===== config.mk =====
export PLATFORM = asap7
export DESIGN_NAME = seq_mult_shift_add
export DESIGN_NICKNAME = d
export VERILOG_FILES = /design/src/rtl/mult_pkg.sv /design/src/rtl/adder_1bit.sv /design/src/rtl/adder_nbit.sv /design/src/rtl/seq_mult_shift_add.sv
export SDC_FILE = /design/constraint.sdc
export NUM_CORES = 1
export LEC_CHECK = 0
export BUFFER_PORTS_ARGS = -buffer_cell BUFx2_ASAP7_75t_R
export CORE_MARGIN = 1
export CORE_UTILIZATION = 56
export CORNER = TC
export DETAILED_ROUTE_END_ITERATION = 16
export GPL_TIMING_DRIVEN = 0
export PLACE_DENSITY = 0.77
export SLEW_MARGIN = 20
export SYNTH_ARGS = -nofsm -noshare
export SYNTH_HDL_FRONTEND = slang
export SYNTH_SLANG_ARGS = --single-unit

===== constraint.sdc =====
# times in ps, capacitances in fF
create_clock -name clk -period 330 [get_ports clk]
set_clock_uncertainty 20 [all_clocks]
set_input_delay 66 -clock clk [delete_from_list [all_inputs] [get_ports clk]]
set_output_delay 66 -clock clk [all_outputs]
set_load 2 [all_outputs]

===== src/rtl/mult_pkg.sv =====
// Shared types and default sizing for the sequential shift-and-add multiplier.
// No latency and no handshake: types, constants and helper functions only.
package mult_pkg;

  typedef enum logic [1:0] {
    ST_IDLE = 2'd0,
    ST_RUN  = 2'd1,
    ST_DONE = 2'd2
  } state_t;

  localparam int MULT_W = 4;
  localparam int PROD_W = 2 * MULT_W;
  localparam int CNT_W  = $clog2(MULT_W + 1);

  function automatic int prod_width(input int w);
    return 2 * w;
  endfunction

  function automatic int cnt_width(input int w);
    return $clog2(w + 1);
  endfunction

endpackage


===== src/rtl/adder_1bit.sv =====
// Single full adder cell, the ripple-chain building block.
// Purely combinational with zero latency; it has no handshake and no backpressure.
module adder_1bit (
  input  logic a,
  input  logic b,
  input  logic cin,
  output logic s,
  output logic cout
);

  assign s    = a ^ b ^ cin;
  assign cout = (a & b) | (cin & (a ^ b));

endmodule


===== src/rtl/adder_nbit.sv =====
// WIDTH-bit ripple-carry adder made of adder_1bit cells; carry-in is tied to zero.
// Purely combinational with zero latency; it has no handshake and no backpressure.
module adder_nbit #(
  parameter int WIDTH = 4
) (
  input  logic [WIDTH-1:0] a,
  input  logic [WIDTH-1:0] b,
  output logic [WIDTH-1:0] r,
  output logic             cout
);

  logic [WIDTH:0] carry;

  assign carry[0] = 1'b0;
  assign cout     = carry[WIDTH];

  for (genvar i = 0; i < WIDTH; i++) begin : g_bit
    adder_1bit u_fa (
      .a   (a[i]),
      .b   (b[i]),
      .cin (carry[i]),
      .s   (r[i]),
      .cout(carry[i+1])
    );
  end

endmodule


===== src/rtl/seq_mult_shift_add.sv =====
// Sequential unsigned shift-and-add multiplier: one partial-product add per clock.
// Latency is WIDTH+1 edges from acceptance to out_valid (1 edge for zero operands under SEQ_MULT_ZERO_SKIP_EN).
// Backpressure: the product is held in DONE until out_ready, and in_ready is high only in IDLE.
module seq_mult_shift_add
  import mult_pkg::*;
#(
  parameter int WIDTH = MULT_W
) (
  input  logic               clk,
  input  logic               rst_n,
  input  logic               in_valid,
  output logic               in_ready,
  input  logic [WIDTH-1:0]   a,
  input  logic [WIDTH-1:0]   b,
  output logic               out_valid,
  input  logic               out_ready,
  output logic [2*WIDTH-1:0] product
);

  localparam int PW = 2 * WIDTH;
  localparam int CW = $clog2(WIDTH + 1);

  state_t          state, state_nxt;
  logic [WIDTH-1:0] mcand;
  logic [PW-1:0]    acc;
  logic [CW-1:0]    count;
  logic [WIDTH-1:0] add_r;
  logic             add_cout;
  logic [WIDTH:0]   sum;
  logic [PW-1:0]    acc_shift;
  logic             zero_op;
  logic             last_step;

`ifdef SEQ_MULT_ZERO_SKIP_EN
  assign zero_op = (a == '0) || (b == '0);
`else
  assign zero_op = 1'b0;
`endif

  assign last_step = (count == CW'(WIDTH - 1));

  adder_nbit #(.WIDTH(WIDTH)) u_add (
    .a   (acc[PW-1:WIDTH]),
    .b   (mcand),
    .r   (add_r),
    .cout(add_cout)
  );

  // The carry-out lands in the top bit of the shifted accumulator, so nothing is lost.
  assign sum       = acc[0] ? {add_cout, add_r} : {1'b0, acc[PW-1:WIDTH]};
  assign acc_shift = {sum, acc[WIDTH-1:1]};

  always_ff @(posedge clk or negedge rst_n) begin
    if (!rst_n) begin
      state <= ST_IDLE;
    end else begin
      state <= state_nxt;
    end
  end

  always_comb begin
    state_nxt = state;
    case (state)
      ST_IDLE: if (in_valid) state_nxt = zero_op ? ST_DONE : ST_RUN;
      ST_RUN:  if (last_step) state_nxt = ST_DONE;
      ST_DONE: if (out_ready) state_nxt = ST_IDLE;
      default: state_nxt = ST_IDLE;
    endcase
  end

  always_comb begin
    in_ready  = (state == ST_IDLE);
    out_valid = (state == ST_DONE);
  end

  always_ff @(posedge clk or negedge rst_n) begin
    if (!rst_n) begin
      mcand   <= '0;
      acc     <= '0;
      count   <= '0;
      product <= '0;
    end else begin
      case (state)
        ST_IDLE: begin
          if (in_valid) begin
            mcand <= a;
            acc   <= {{WIDTH{1'b0}}, b};
            count <= '0;
            if (zero_op) product <= '0;
          end
        end
        ST_RUN: begin
          acc   <= acc_shift;
          count <= count + CW'(1);
          if (last_step) product <= acc_shift;
        end
        default: ;
      endcase
    end
  end

endmodule

# [Yosys cells after proc, flatten, opt, wreduce, memory -nomap -nowiden]
# Cells that the tools add are included.
[op_classes] add_sub_neg=1 multipliers=0 div=0 n_lt_le_gt_ge=0 eq_ne=6 shift=0 muxes=9 bitwise=17 n_reduce_logical=6
[ops] op="8-bit case mux with 2 select lines" count=1
[ops] op="8-bit two-way mux" count=1
[ops] op="1-bit bitwise AND" count=7
[ops] op="1-bit XOR" count=7
[ops] op="2-bit two-way mux" count=3
[ops] op="2-bit case mux with 3 select lines" count=1
[ops] op="3-bit case mux with 2 select lines" count=1
[ops] op="2-bit AND reduction" count=3
[ops] op="5-bit two-way mux" count=1
[ops] op="2-bit inequality test (second input constant)" count=2
[ops] op="3-bit by 1-bit adder with 3-bit output (second input constant)" count=1
[ops] op="3-bit by 2-bit equality test with 1-bit output (second input constant)" count=1
[ops] op="3-bit two-way mux" count=1
[ops] op="1-bit OR" count=3
[ops] op="3-bit AND reduction" count=1
[ops] op="2-bit by 1-bit equality test with 1-bit output (second input constant)" count=1
[ops] op="2-bit equality test (second input constant)" count=1
[ops] op="2-bit zero test" count=1
[ops] op="2-bit by 1-bit inequality test with 1-bit output (second input constant)" count=1
[ops] op="2-bit nonzero test" count=1
[totals] reg_bits=25 latchBits=0 ramBits=0 mem_bits_ro=0 out_inout_bits=10 elab_cells=44 memories=0

# [Logic depth before layout (Yosys ltp)]
# Gate-level depths: netlist (run 1).
[depth] word_depth=9 mapped_depth=9 mapped_depth_nobuf=9

# [Hierarchy]
# From an unflattened synthesis (run 1), not the netlist that was laid out.
[hier_totals] cells_unflattened=134 area_unflattened_um2=19.304
[by_module_without_submodules] mod="seq_mult_shift_add" n_inst=1 cells_per_inst=121 area_per_inst_um2=17.860 seq_area_each_um2=9.477
[by_module_without_submodules] mod="adder_1bit" n_inst=4 cells_per_inst=3 area_per_inst_um2=0.350 seq_area_each_um2=0.000
[by_module_without_submodules] mod="adder_nbit" n_inst=1 cells_per_inst=1 area_per_inst_um2=0.044 seq_area_each_um2=0.000

# [Least setup slack after synthesis (run 1)]
# No wires, ideal clock.
[synth_path] kind="register to register" start="register mcand[0]" end="register acc[6]" setup_ps=21.9 arrival_time_ps=270.5 required_time_ps=288.1 setup_slack_ps=17.6 path_stages_with_launch=10 n_path_buf=0 period_less_slack_ps=312.4 cell_sequence="DFFASRHQNx1 > NOR2x1 > FAx1 > INVx1 > FAx1 > INVx1 > FAx1 > NAND2x1 > OA21x2 > AO32x1"
[synth_via] elab_chain_cells=8
[synth_lines] element="start: declaration" line="seq_mult_shift_add.sv:24" rtl="logic [WIDTH-1:0] mcand;"
[synth_lines] element="start signal: assignment" line="seq_mult_shift_add.sv:78" rtl="mcand <= '0;"
[synth_lines] element="start signal: assignment" line="seq_mult_shift_add.sv:86" rtl="mcand <= a;"
[synth_lines] element="1-bit bitwise AND (2 in a row)" line="adder_1bit.sv:12" rtl="assign cout = (a & b) | (cin & (a ^ b));"
[synth_lines] element="1-bit OR" line="adder_1bit.sv:12"
[synth_lines] element="1-bit bitwise AND" line="adder_1bit.sv:12"
[synth_lines] element="1-bit OR" line="adder_1bit.sv:12"
[synth_lines] element="1-bit XOR" line="adder_1bit.sv:11" rtl="assign s = a ^ b ^ cin;"
[synth_lines] element="5-bit two-way mux" line="seq_mult_shift_add.sv:50" rtl="assign sum = acc[0] ? {add_cout, add_r} : {1'b0, acc[PW-1:WIDTH]};"
[synth_lines] element="8-bit case mux with 2 select lines" line="seq_mult_shift_add.sv:83" rtl="case (state)"
[synth_lines] element="end signal: assignment" line="seq_mult_shift_add.sv:87" rtl="acc <= {{WIDTH{1'b0}}, b};"
[synth_lines] element="end signal: assignment" line="seq_mult_shift_add.sv:93" rtl="acc <= acc_shift;"
[synth_lines] element="end: declaration" line="seq_mult_shift_add.sv:25" rtl="logic [PW-1:0] acc;"
# Every way passes these cells.
# A chain may end at the register's enable or synchronous reset.

# [Worst setup path after layout (run 1)]
[layout_path] start="register acc[4]" end="register acc[6]"
[layout_via] elab_chain_cells=8
[layout_lines] element="1-bit bitwise AND (2 in a row)" line="adder_1bit.sv:12"
[layout_lines] element="1-bit OR" line="adder_1bit.sv:12"
[layout_lines] element="1-bit bitwise AND" line="adder_1bit.sv:12"
[layout_lines] element="1-bit OR" line="adder_1bit.sv:12"
[layout_lines] element="1-bit XOR" line="adder_1bit.sv:11"
[layout_lines] element="5-bit two-way mux" line="seq_mult_shift_add.sv:50"
[layout_lines] element="8-bit case mux with 2 select lines" line="seq_mult_shift_add.sv:83"
# Every way passes these cells.

==> run metrics, run 1 <==
Place WS=approximately 0.009 ps; starting density of the core=57.8%; CTS tree=done; Largest stage delay, worst path=approximately 70 ps; WP data required=about 350 ps; H-tree Lvls=1; Power Dens Cells=21500 mW/mm^2; Worst path top cell family by delay=adder cells; vias=between 1000 and 1500; dpl hpwl=243 um; crit end category=flop; Avg Inst Size Synth=0.143 um^2; CTS clock-pin slew for the worst setup and hold paths=between 40 and 50 ps; critical path's slowest cell=DFFASRHQNx1; max-cap violations=0; Final setup viols=0; Antenna Cells=0; die width=between 7 and 8 um; CTS buffer count=3; Final Net Count=200; Hold Vio Cnt, Final=0; Synth Cell Area=between 15 and 20 um^2; post-synthesis cell count=approximately 130; number of global-route vias before repair=1253; crit-path cells=NOR2x1, FAx1, INVx1, FAx1, INVx1, FAx1, NAND2x1, OA21x2, AO32x1; final cycle utilization of the critical path=a little over nine tenths; Max FO, Critical Path=2; fin. max-slew vios=0; number of I/O pins=22; Slew HR=66.9%; share of layout cells above drive strength 1=between 30% and 40%; peak supply drop=roughly 0.011 V; worst slew pin tran=~110 ps; Core Area=about 33 um^2; fmax=3.11 GHz; root buffer cell=BUFx2; area added between synthesis and finish=23.1%; Hold-fix buffers, CTS=0; main combinational cell family by area after synthesis=compound AO/OA/AOI/OAI gates; clk buf depth=2; filler instances=roughly 200; CP arrival=roughly 340 ps; DR pass1 iterations=3; leakage power=between 10 and 15 nW; via/cell ratio=5.80; critical path launch point type=flop; pin count of the biggest net entering global routing=26; Initial DRC Count=3; sequential-to-total area share from yosys stat=~50%; warnings from Yosys=1; die area=61.1 um^2; status=finished, final reports clean; worst hold path type=in2async; first-pass GRT wire length=roughly 550 um; RePlAce Congestion=approximately 0.48; drc violations=0; Netlist cell types=26; total grt overflow=0; WL/cell=about 1.4 um; post-synthesis simple-gate area fraction=between 10% and 20%; cell mode on critical path=FAx1; setup repair after global routing missed its margin=true; number of I/O port buffers=21; Yosys reg bits=25; critical path buffer and inverter count=2; post-synthesis compound-gate area fraction=18.7%; clk sinks=25; DRT Wirelength=between 300 and 400 um; Die H=7.82 um; Tot GR Track Use=between 7 and 8%; post-synthesis adder-cell area fraction=~3.2%; row count=21; Setup CP Type=reg2reg; worst skew pair latency=51 ps; post-route worst setup slack=about 8.3 ps; Tot Pwr=~0.50 mW; Final min period=around 320 ps; remaining antenna violation count after routing=0; post-synthesis xor/xnor area fraction=roughly 1.7%
==> path summary, 6_finish.rpt <==
| path | from | end | slack, ps | cells past startpoint |
|---|---|---|---|---|
| max | acc[4]$_DFFE_PN0P_ | acc[6]$_DFFE_PN0P_ | 8 | 9 |
| min | rst_n | count[0]$_DFFE_PN0P_ | 2 | 1 |
| max reg2reg | acc[4]$_DFFE_PN0P_ | acc[6]$_DFFE_PN0P_ | 8 | 9 |
| min reg2reg | acc[2]$_DFFE_PN0P_ | acc[2]$_DFFE_PN0P_ | 37 | 1 |
| max in group asynchronous | rst_n | acc[7]$_DFFE_PN0P_ | 261 | 1 |
| min in group clk | a[1] | mcand[1]$_DFFE_PN0P_ | 6 | 2 |
==> cell usage after synthesis <==
cell | count | area (um^2)
AND2x2 | 9 | 0.787
AND3x1 | 5 | 0.437
AO21x1 | 7 | 0.612
AO21x2 | 5 | 0.510
AO221x1 | 2 | 0.292
AO22x1 | 2 | 0.262
AO32x1 | 4 | 0.467
AOI21x1 | 2 | 0.233
BUFx2 | 3 | 0.219
BUFx3 | 1 | 0.0875
BUFx4f | 1 | 0.117
BUFx6f | 1 | 0.146
DFFASRHQNx1 | 25 | 9.48
FAx1 | 3 | 0.612
INVx1 | 25 | 1.09
INVx4 | 1 | 0.0875
NAND2x1 | 8 | 0.700
NOR2x1 | 11 | 0.962
OA211x2 | 2 | 0.233
OA21x2 | 8 | 0.816
OAI21x1 | 1 | 0.117
OR3x1 | 1 | 0.0875
OR4x1 | 1 | 0.102
OR5x1 | 1 | 0.117
TIEHIx1 | 1 | 0.0437
XNOR2x2 | 2 | 0.321
==> power breakdown <==
group	leakage (nW)	internal (mW)	switching [mW]	total [mW]
registers	4.25	0.146	0.0293	0.175
logic	9.84	0.147	0.140	0.287
clock network	0.307	0.0110	0.0289	0.0399
total	14.4	0.304	0.198	0.502
==> layer usage <==
metal | track usage (%) | wire (um) | up-vias
M7 | 0 | 0 | -
M6 | 0 | 0 | 0
M5 | 2.31 | 10 | 0
M4 | 2.36 | 37 | 13
M3 | 14.6 | 162 | 83
M2 | 15.7 | 106 | 719
M1 | - | - | 495
==> stage by stage <==
stage | setup TNS (ps) | cells | hold WS (ps) | utilization, % | instance area (um^2)
floorplan | 0 | 156 | 24.8 | - | 20.0
global placement | 0 | 219 | 38.0 | 69.4 | 22.7
detailed placement | 0 | 219 | 38.6 | 69.4 | 22.7
CTS | 0 | 225 | 3.36 | 70.9 | 23.2
global route | -2.15 | 226 | 2.37 | 71.2 | 23.3
finish | 0 | 226 | 1.58 | 71.2 | 23.3
==> state kept, by name, indices dropped and copies added (netlist names) <==
| name | count |
|---|---|
| mcand | 4 |
| product | 8 |
| acc | 8 |
| state | 2 |
| count | 3 |
==> repair_timing <==
action | in CTS | in global routing
gates resized for setup | 0 | 0
setup endpoints to repair | 1 | 1
setup buffers | 2 | 1
==> logic make-up (layout without fill, tap and decap cells) <==
logic type,after synthesis,in the layout
fa+ha+maj,3,3
simple gates,36,36
buf+inv,32,60
flops,25,25
other cells,1,25
xor+xnor,2,2
compound gates,33,33
==> layout make-up <==
type	count	area (um^2)	share of cell area (%)
sequential	25	9.48	40.7
multi-input combinational	74	7.67	32.9
timing repair buffer	24	1.79	7.69
tap	42	1.22	5.25
inverter	26	1.18	5.07
tie	25	1.09	4.69
buffer	6	0.569	2.44
clock buffer	3	0.219	0.938
clock inverter	1	0.0875	0.375
==> layout by cell type (no fill, tap or decap) <==
cell,count
AND2x2,9
AND3x1,5
AO21x1,7
AO21x2,5
AO221x1,2
AO22x1,2
AO32x1,4
AOI21x1,2
BUFx2,27
BUFx3,4
BUFx4f,1
BUFx6f,1
DFFASRHQNx1,25
FAx1,3
INVx1,25
INVx4,2
NAND2x1,8
NOR2x1,11
OA211x2,2
OA21x2,8
OAI21x1,1
OR3x1,1
OR4x1,1
OR5x1,1
TIEHIx1,25
XNOR2x2,2
Note: power is estimated with default switching activity, not from simulation.
==> run 2, diff against run 1 <==
--- a/config.mk
+++ b/config.mk
@@ -7,11 +7,11 @@
 export LEC_CHECK = 0
 export BUFFER_PORTS_ARGS = -buffer_cell BUFx2_ASAP7_75t_R
 export CORE_MARGIN = 1
-export CORE_UTILIZATION = 56
+export CORE_UTILIZATION = 45
 export CORNER = TC
 export DETAILED_ROUTE_END_ITERATION = 16
 export GPL_TIMING_DRIVEN = 0
-export PLACE_DENSITY = 0.77
+export PLACE_DENSITY = 0.64
 export SLEW_MARGIN = 20
 export SYNTH_ARGS = -nofsm -noshare
 export SYNTH_HDL_FRONTEND = slang
==> run 2 against run 1 <==
  * Die area increased by 18%
  * Worst hold slack gained 0.65 ps
  * Register-to-register slack gained 3 ps
  * Via count down 4.2%
  * Maximum frequency grew 0.91%
  * Clock power about the same
  * Combinational power about the same
  * Largest cell class unchanged
  * Largest power group unchanged
==> run metrics, run 2 (synthesis results as in run 1) <==
first-pass GRT wire length=538 um (-1.8%); CP arrival=338 ps (-3 ps); final instance area=23.4 um^2 (+0.50%); wire length on M2=120 um (+13%); row count=23 (+9.5%); crit-path cells=NOR2x1, FAx1, INVx1, FAx1, INVx1, FAx1, NAND2x1, OA21x2, AO32x1; Tot Pwr=0.500 mW (-0.47%); Core Area=39.9 um^2 (+22%); final cycle utilization of the critical path=96.6% (-0.88 points); depth of the most critical reg-to-reg path=9 (unchanged); Final setup viols=0 (unchanged); DR pass1 iterations=3 (unchanged); pin count of the biggest net entering global routing=26 (unchanged); CTS tree=done; Max FO, Critical Path=2 (unchanged); clk buf depth=2 (unchanged); FF-to-FF End=acc[6]$_DFFE_PN0P_; status=finished, final reports clean; starting density of the core=47.5% (-10 points); H-tree Lvls=1 (unchanged); crit end category=flop; max-cap violations=0 (unchanged); CTS buffer count=3 (unchanged); Tot GR Track Use=5.95% (-1.2 points); Setup CP Type=reg2reg; clk sinks=25 (unchanged); worst skew pair latency=52 ps (about the same); most frequent cells in the layout=BUFx2 (27), INVx1 (25), DFFASRHQNx1 (25), TIEHIx1 (25), NOR2x1 (11); minimum hold slack=2.23 ps (+0.650 ps); Final min period=319 ps (-2.90 ps); peak supply drop=0.00542 V (-52%); Worst path top cell family by delay=adder cells; leakage power=14.4 nW (unchanged); Crit. Startpoint=acc[4]$_DFFE_PN0P_; Place WS=1.08 ps (+1.07 ps); final setup TNS=0 ps (unchanged); WP data required=349 ps (about the same); via/cell ratio=5.46 (-5.9%); DP Area=22.9 um^2 (+0.51%); CTS resizes=0 (unchanged); RR Startpoint=acc[4]$_DFFE_PN0P_; worst slew pin tran=108 ps (+2.17 ps); Hold-fix buffers, CTS=0 (unchanged); Antenna Cells=0 (unchanged); Slew HR=66.2% (-0.68 points); total grt overflow=0 (unchanged); most common cell after layout, fill and taps aside=BUFx2; cell mode on critical path=FAx1; area added between synthesis and finish=23.7%; Initial DRC Count=50 (+47); M3 wire length=148 um (-8.6%); fin. max-slew vios=0 (unchanged); Power Dens Cells=21300 mW/mm^2 (-0.97%); drc violations=0 (unchanged); vias=1255 (-4.2%); critical path launch point type=flop; dpl hpwl=236 um (-2.6%); post-route worst setup slack=11.2 ps (+2.90 ps); share of layout cells above drive strength 1=33.2% (unchanged); DRT Wirelength=311 um (-1.6%); fmax=3.14 GHz (+0.91%); Die H=8.49 um (+8.6%); die width=8.49 um (+8.6%); setup repair after global routing missed its margin=true; Placed Cells=223 (+1.8%); Critical Path Stages=9 (unchanged); critical path's slowest cell=DFFASRHQNx1; wire length on M4=27 um (-27%); Largest stage delay, worst path=70 ps (about the same); filler instances=225 (+15%); number of I/O pins=22 (unchanged); number of global-route vias before repair=1223 (-2.4%); largest registers=acc (8), product (8), mcand (4); FF-to-FF setup slack=11 ps (+3 ps); worst hold path type=in2async; root buffer cell=BUFx2; die area=72.0 um^2 (+18%); Cell Count, Final, Fillers Out=230 (+1.8%); CTS clock-pin slew for the worst setup and hold paths=45 ps (about the same); Hold Vio Cnt, Final=0 (unchanged); post-layout utilization of the core=58.7% (-12 points); Final Net Count=200 (unchanged); critical path buffer and inverter count=2 (unchanged); number of I/O port buffers=21 (unchanged); WL/cell=1.35 um (-3.3%); RePlAce Congestion=0.471 (-1.7%); remaining antenna violation count after routing=0 (unchanged)
run 2: worst max path at each step:
stage                    endpoint
2_1_floorplan  acc[6]$_DFFE_PN0P_
3_3_place_gp   acc[6]$_DFFE_PN0P_
3_5_place_dp   acc[6]$_DFFE_PN0P_
4_1_cts        acc[6]$_DFFE_PN0P_
5_1_grt        acc[6]$_DFFE_PN0P_
6_report       acc[6]$_DFFE_PN0P_
run 2: cell type report:
type	count	area [um^2]	share of cell area (%)
sequential	25	9.48	40.4
tap	46	1.34	5.72
tie	25	1.09	4.67
clock inverter	1	0.0875	0.373
buffer	6	0.569	2.43
timing repair buffer	24	1.79	7.65
multi-input combinational	74	7.67	32.7
clock buffer	3	0.219	0.933
inverter	26	1.18	5.04
run 2: what timing repair did:
action / CTS / global route
endpoints found under the setup margin: 1 / 2
setup buffers: 2 / 1
gates cloned: 0 / 0
run 2: power by group:
group	leakage [nW]	internal, mW	switching, mW	total [mW]
Clock	0.307	0.0110	0.0291	0.0401
Sequential	4.25	0.146	0.0283	0.174
Combinational	9.84	0.147	0.139	0.286
run 2: per-layer routing:
metal  GRT usage, %  part of all wire, %
M7                0                    0
M6                0                    0
M5             2.63                  4.5
M4             2.26                  8.7
M3             11.5                   48
M2             13.0                   39
run 2: worst reg2reg max path: stages (launching register included):
cell and delay [ps]:
DFFASRHQNx1 70, NOR2x1 20, FAx1 23, INVx1 17, FAx1 22, INVx1 18
FAx1 49, NAND2x1 17, OA21x2 26, AO32x1 25
==> run 3, diff against run 2 <==
--- a/config.mk
+++ b/config.mk
@@ -9,9 +9,10 @@
 export CORE_MARGIN = 1
 export CORE_UTILIZATION = 45
 export CORNER = TC
+export CTS_BUF_LIST = BUFx16f_ASAP7_75t_R
 export DETAILED_ROUTE_END_ITERATION = 16
 export GPL_TIMING_DRIVEN = 0
-export PLACE_DENSITY = 0.64
+export PLACE_DENSITY = 0.74
 export SLEW_MARGIN = 20
 export SYNTH_ARGS = -nofsm -noshare
 export SYNTH_HDL_FRONTEND = slang
==> run 3 against run 2 <==
  * Critical path type unchanged
  * Via count increased by 3.3%
  * Non-clock buffer count decreased by 1
  * Routed wire length increased by 4.2%
  * Critical endpoint unchanged
  * Count of clock-buffer cells in the layout is the same
  * Sequential share of layout area shrank 1.0 points
==> run metrics, run 3 (synthesis results as in run 1) <==
status=finished, final reports clean; Final Net Count=199 (-0.50%); Power Dens Cells=23200 mW/mm^2 (+8.5%); Crit. Startpoint=mcand[0]$_DFFE_PN0P_; CTS buffer count=3 (unchanged); Hold Vio Cnt, Final=0 (unchanged); pin count of the biggest net entering global routing=26 (unchanged); CP arrival=325 ps (-13 ps); Placed Cells=223 (unchanged); crit end category=flop; setup repair after global routing missed its margin=true; depth of the most critical reg-to-reg path=9 (unchanged); H-tree Lvls=1 (unchanged); clk sinks=25 (unchanged); CTS resizes=0 (unchanged); final setup TNS=0 ps (unchanged); Hold-fix buffers, CTS=0 (unchanged); number of I/O port buffers=21 (unchanged); row count=23 (unchanged); FF-to-FF setup slack=3 ps (-8 ps); most common cell after layout, fill and taps aside=INVx1; Die H=8.49 um (unchanged); share of layout cells above drive strength 1=32.2% (-0.91 points); FF-to-FF End=acc[6]$_DFFE_PN0P_; via/cell ratio=5.66 (+3.7%); WL/cell=1.41 um (+4.6%); first-pass GRT wire length=546 um (+1.5%); area added between synthesis and finish=26.9%; Tot GR Track Use=6.06% (+0.11 points); vias=1296 (+3.3%); WP data required=329 ps (-21 ps); number of global-route vias before repair=1262 (+3.2%); Initial DRC Count=33 (-34%); RePlAce Congestion=0.487 (+3.4%); largest registers=acc (8), product (8), mcand (4); Antenna Cells=0 (unchanged); starting density of the core=47.5% (unchanged); final cycle utilization of the critical path=99.0% (+2.4 points); Final setup viols=0 (unchanged); crit path to=acc[6]$_DFFE_PN0P_; total grt overflow=0 (unchanged); CTS clock-pin slew for the worst setup and hold paths=12 ps (-34 ps); filler instances=196 (-13%); Max FO, Critical Path=3 (+1); DR pass1 iterations=2 (-1); worst skew pair latency=37 ps (-15 ps); most frequent cells in the layout=INVx1 (26), DFFASRHQNx1 (25), TIEHIx1 (25); drc violations=0 (unchanged); CTS tree=done; die area=72.0 um^2 (unchanged); Cell Count, Final, Fillers Out=229 (-0.43%); worst slew pin tran=108 ps (+0.333 ps); RR Startpoint=mcand[0]$_DFFE_PN0P_; fmax=3.06 GHz (-2.4%); Setup CP Type=reg2reg; critical path launch point type=flop; peak supply drop=0.00698 V (+29%); clk buf depth=2 (unchanged); die width=8.49 um (unchanged); Core Area=39.9 um^2 (unchanged); worst hold path type=in2async; dpl hpwl=246 um (+4.1%); root buffer cell=BUFx16f; fin. max-slew vios=0 (unchanged); leakage power=15.5 nW (+7.9%); Final min period=327 ps (+7.87 ps); number of I/O pins=22 (unchanged); remaining antenna violation count after routing=0 (unchanged); DRT Wirelength=324 um (+4.2%); max-cap violations=0 (unchanged); Slew HR=66.1% (-0.10 points)
==> run 3: cell types whose count changed in the layout (fill, tap and decap cells not counted) <==
| cell | change |
|---|---|
| BUFx3 | -1 |
| BUFx2 | -3 |
| INVx4 | -1 |
| INVx1 | +1 |
| BUFx16f | +3 |
==> run 3: report_power, final <==
part / internal [mW] / switching, mW
sequential: 0.148 / 0.0302
combinational: 0.145 / 0.139
clock: 0.0636 / 0.0315
total: 0.356 / 0.200
==> run 3: worst min-delay path by stage <==
| stage | startpoint | endpoint | cells after the start |
|---|---|---|---|
| global placement | acc[2]$_DFFE_PN0P_ | acc[2]$_DFFE_PN0P_ | 1 |
| global route | rst_n | state[1]$_DFFE_PN0P_ | 1 |
| floorplan | rst_n | acc[0]$_DFFE_PN0P_ | 0 |
| finish | rst_n | state[1]$_DFFE_PN0P_ | 1 |
| CTS | rst_n | state[1]$_DFFE_PN0P_ | 1 |
| detailed placement | acc[2]$_DFFE_PN0P_ | acc[2]$_DFFE_PN0P_ | 1 |
==> run 3: metal layers <==
metal	vias to the layer above	wire (um)	track usage [%]	share of wire [%]
M1	493	-	-	-
M2	696	114	13.0	35
M3	88	164	12.8	51
M4	19	31	1.73	9.6
M5	0	14	2.00	4.3
M6	0	0	0	0
M7	-	0	0	0
==> run 3: critical path: stages, from the launching register on <==
cell	delay [ps]
DFFASRHQNx1	67
NOR2x1	20
FAx1	23
INVx1	17
FAx1	23
INVx1	19
FAx1	50
NAND2x1	17
OA21x2	25
AO32x1	25
==> run 3: stage by stage <==
step           setup WS [ps]  cell area [um^2]  hold slack [ps]  utilization [%]  power (mW)
3_3_place_gp            6.67              22.9             38.4             57.3       0.452
4_1_cts                 2.76              23.9             26.9             59.8       0.553
6_report                3.37              24.0             25.3             60.2       0.557
5_1_grt                -9.30              24.0             28.8             60.2       0.576
2_1_floorplan           17.6              20.0             24.8                -       0.413
3_5_place_dp            1.74              22.9             39.3             57.3       0.458
==> run 3: what timing repair did <==
| action | 4_1_cts | 5_1_grt |
|---|---|---|
| hold endpoints to repair | 0 | 0 |
| setup buffers | 0 | 2 |
| endpoints found under the setup margin | 0 | 2 |
==> run 3: area by class of cell <==
type | count | area, um^2 | share of cell area (%)
clock inverter | 1 | 0.0437 | 0.182
inverter | 26 | 1.18 | 4.91
multi-input combinational | 74 | 7.67 | 31.9
tie | 25 | 1.09 | 4.55
buffer | 6 | 0.569 | 2.37
timing repair buffer | 23 | 1.71 | 7.10
clock buffer | 3 | 0.962 | 4.00
tap | 46 | 1.34 | 5.58
sequential | 25 | 9.48 | 39.4
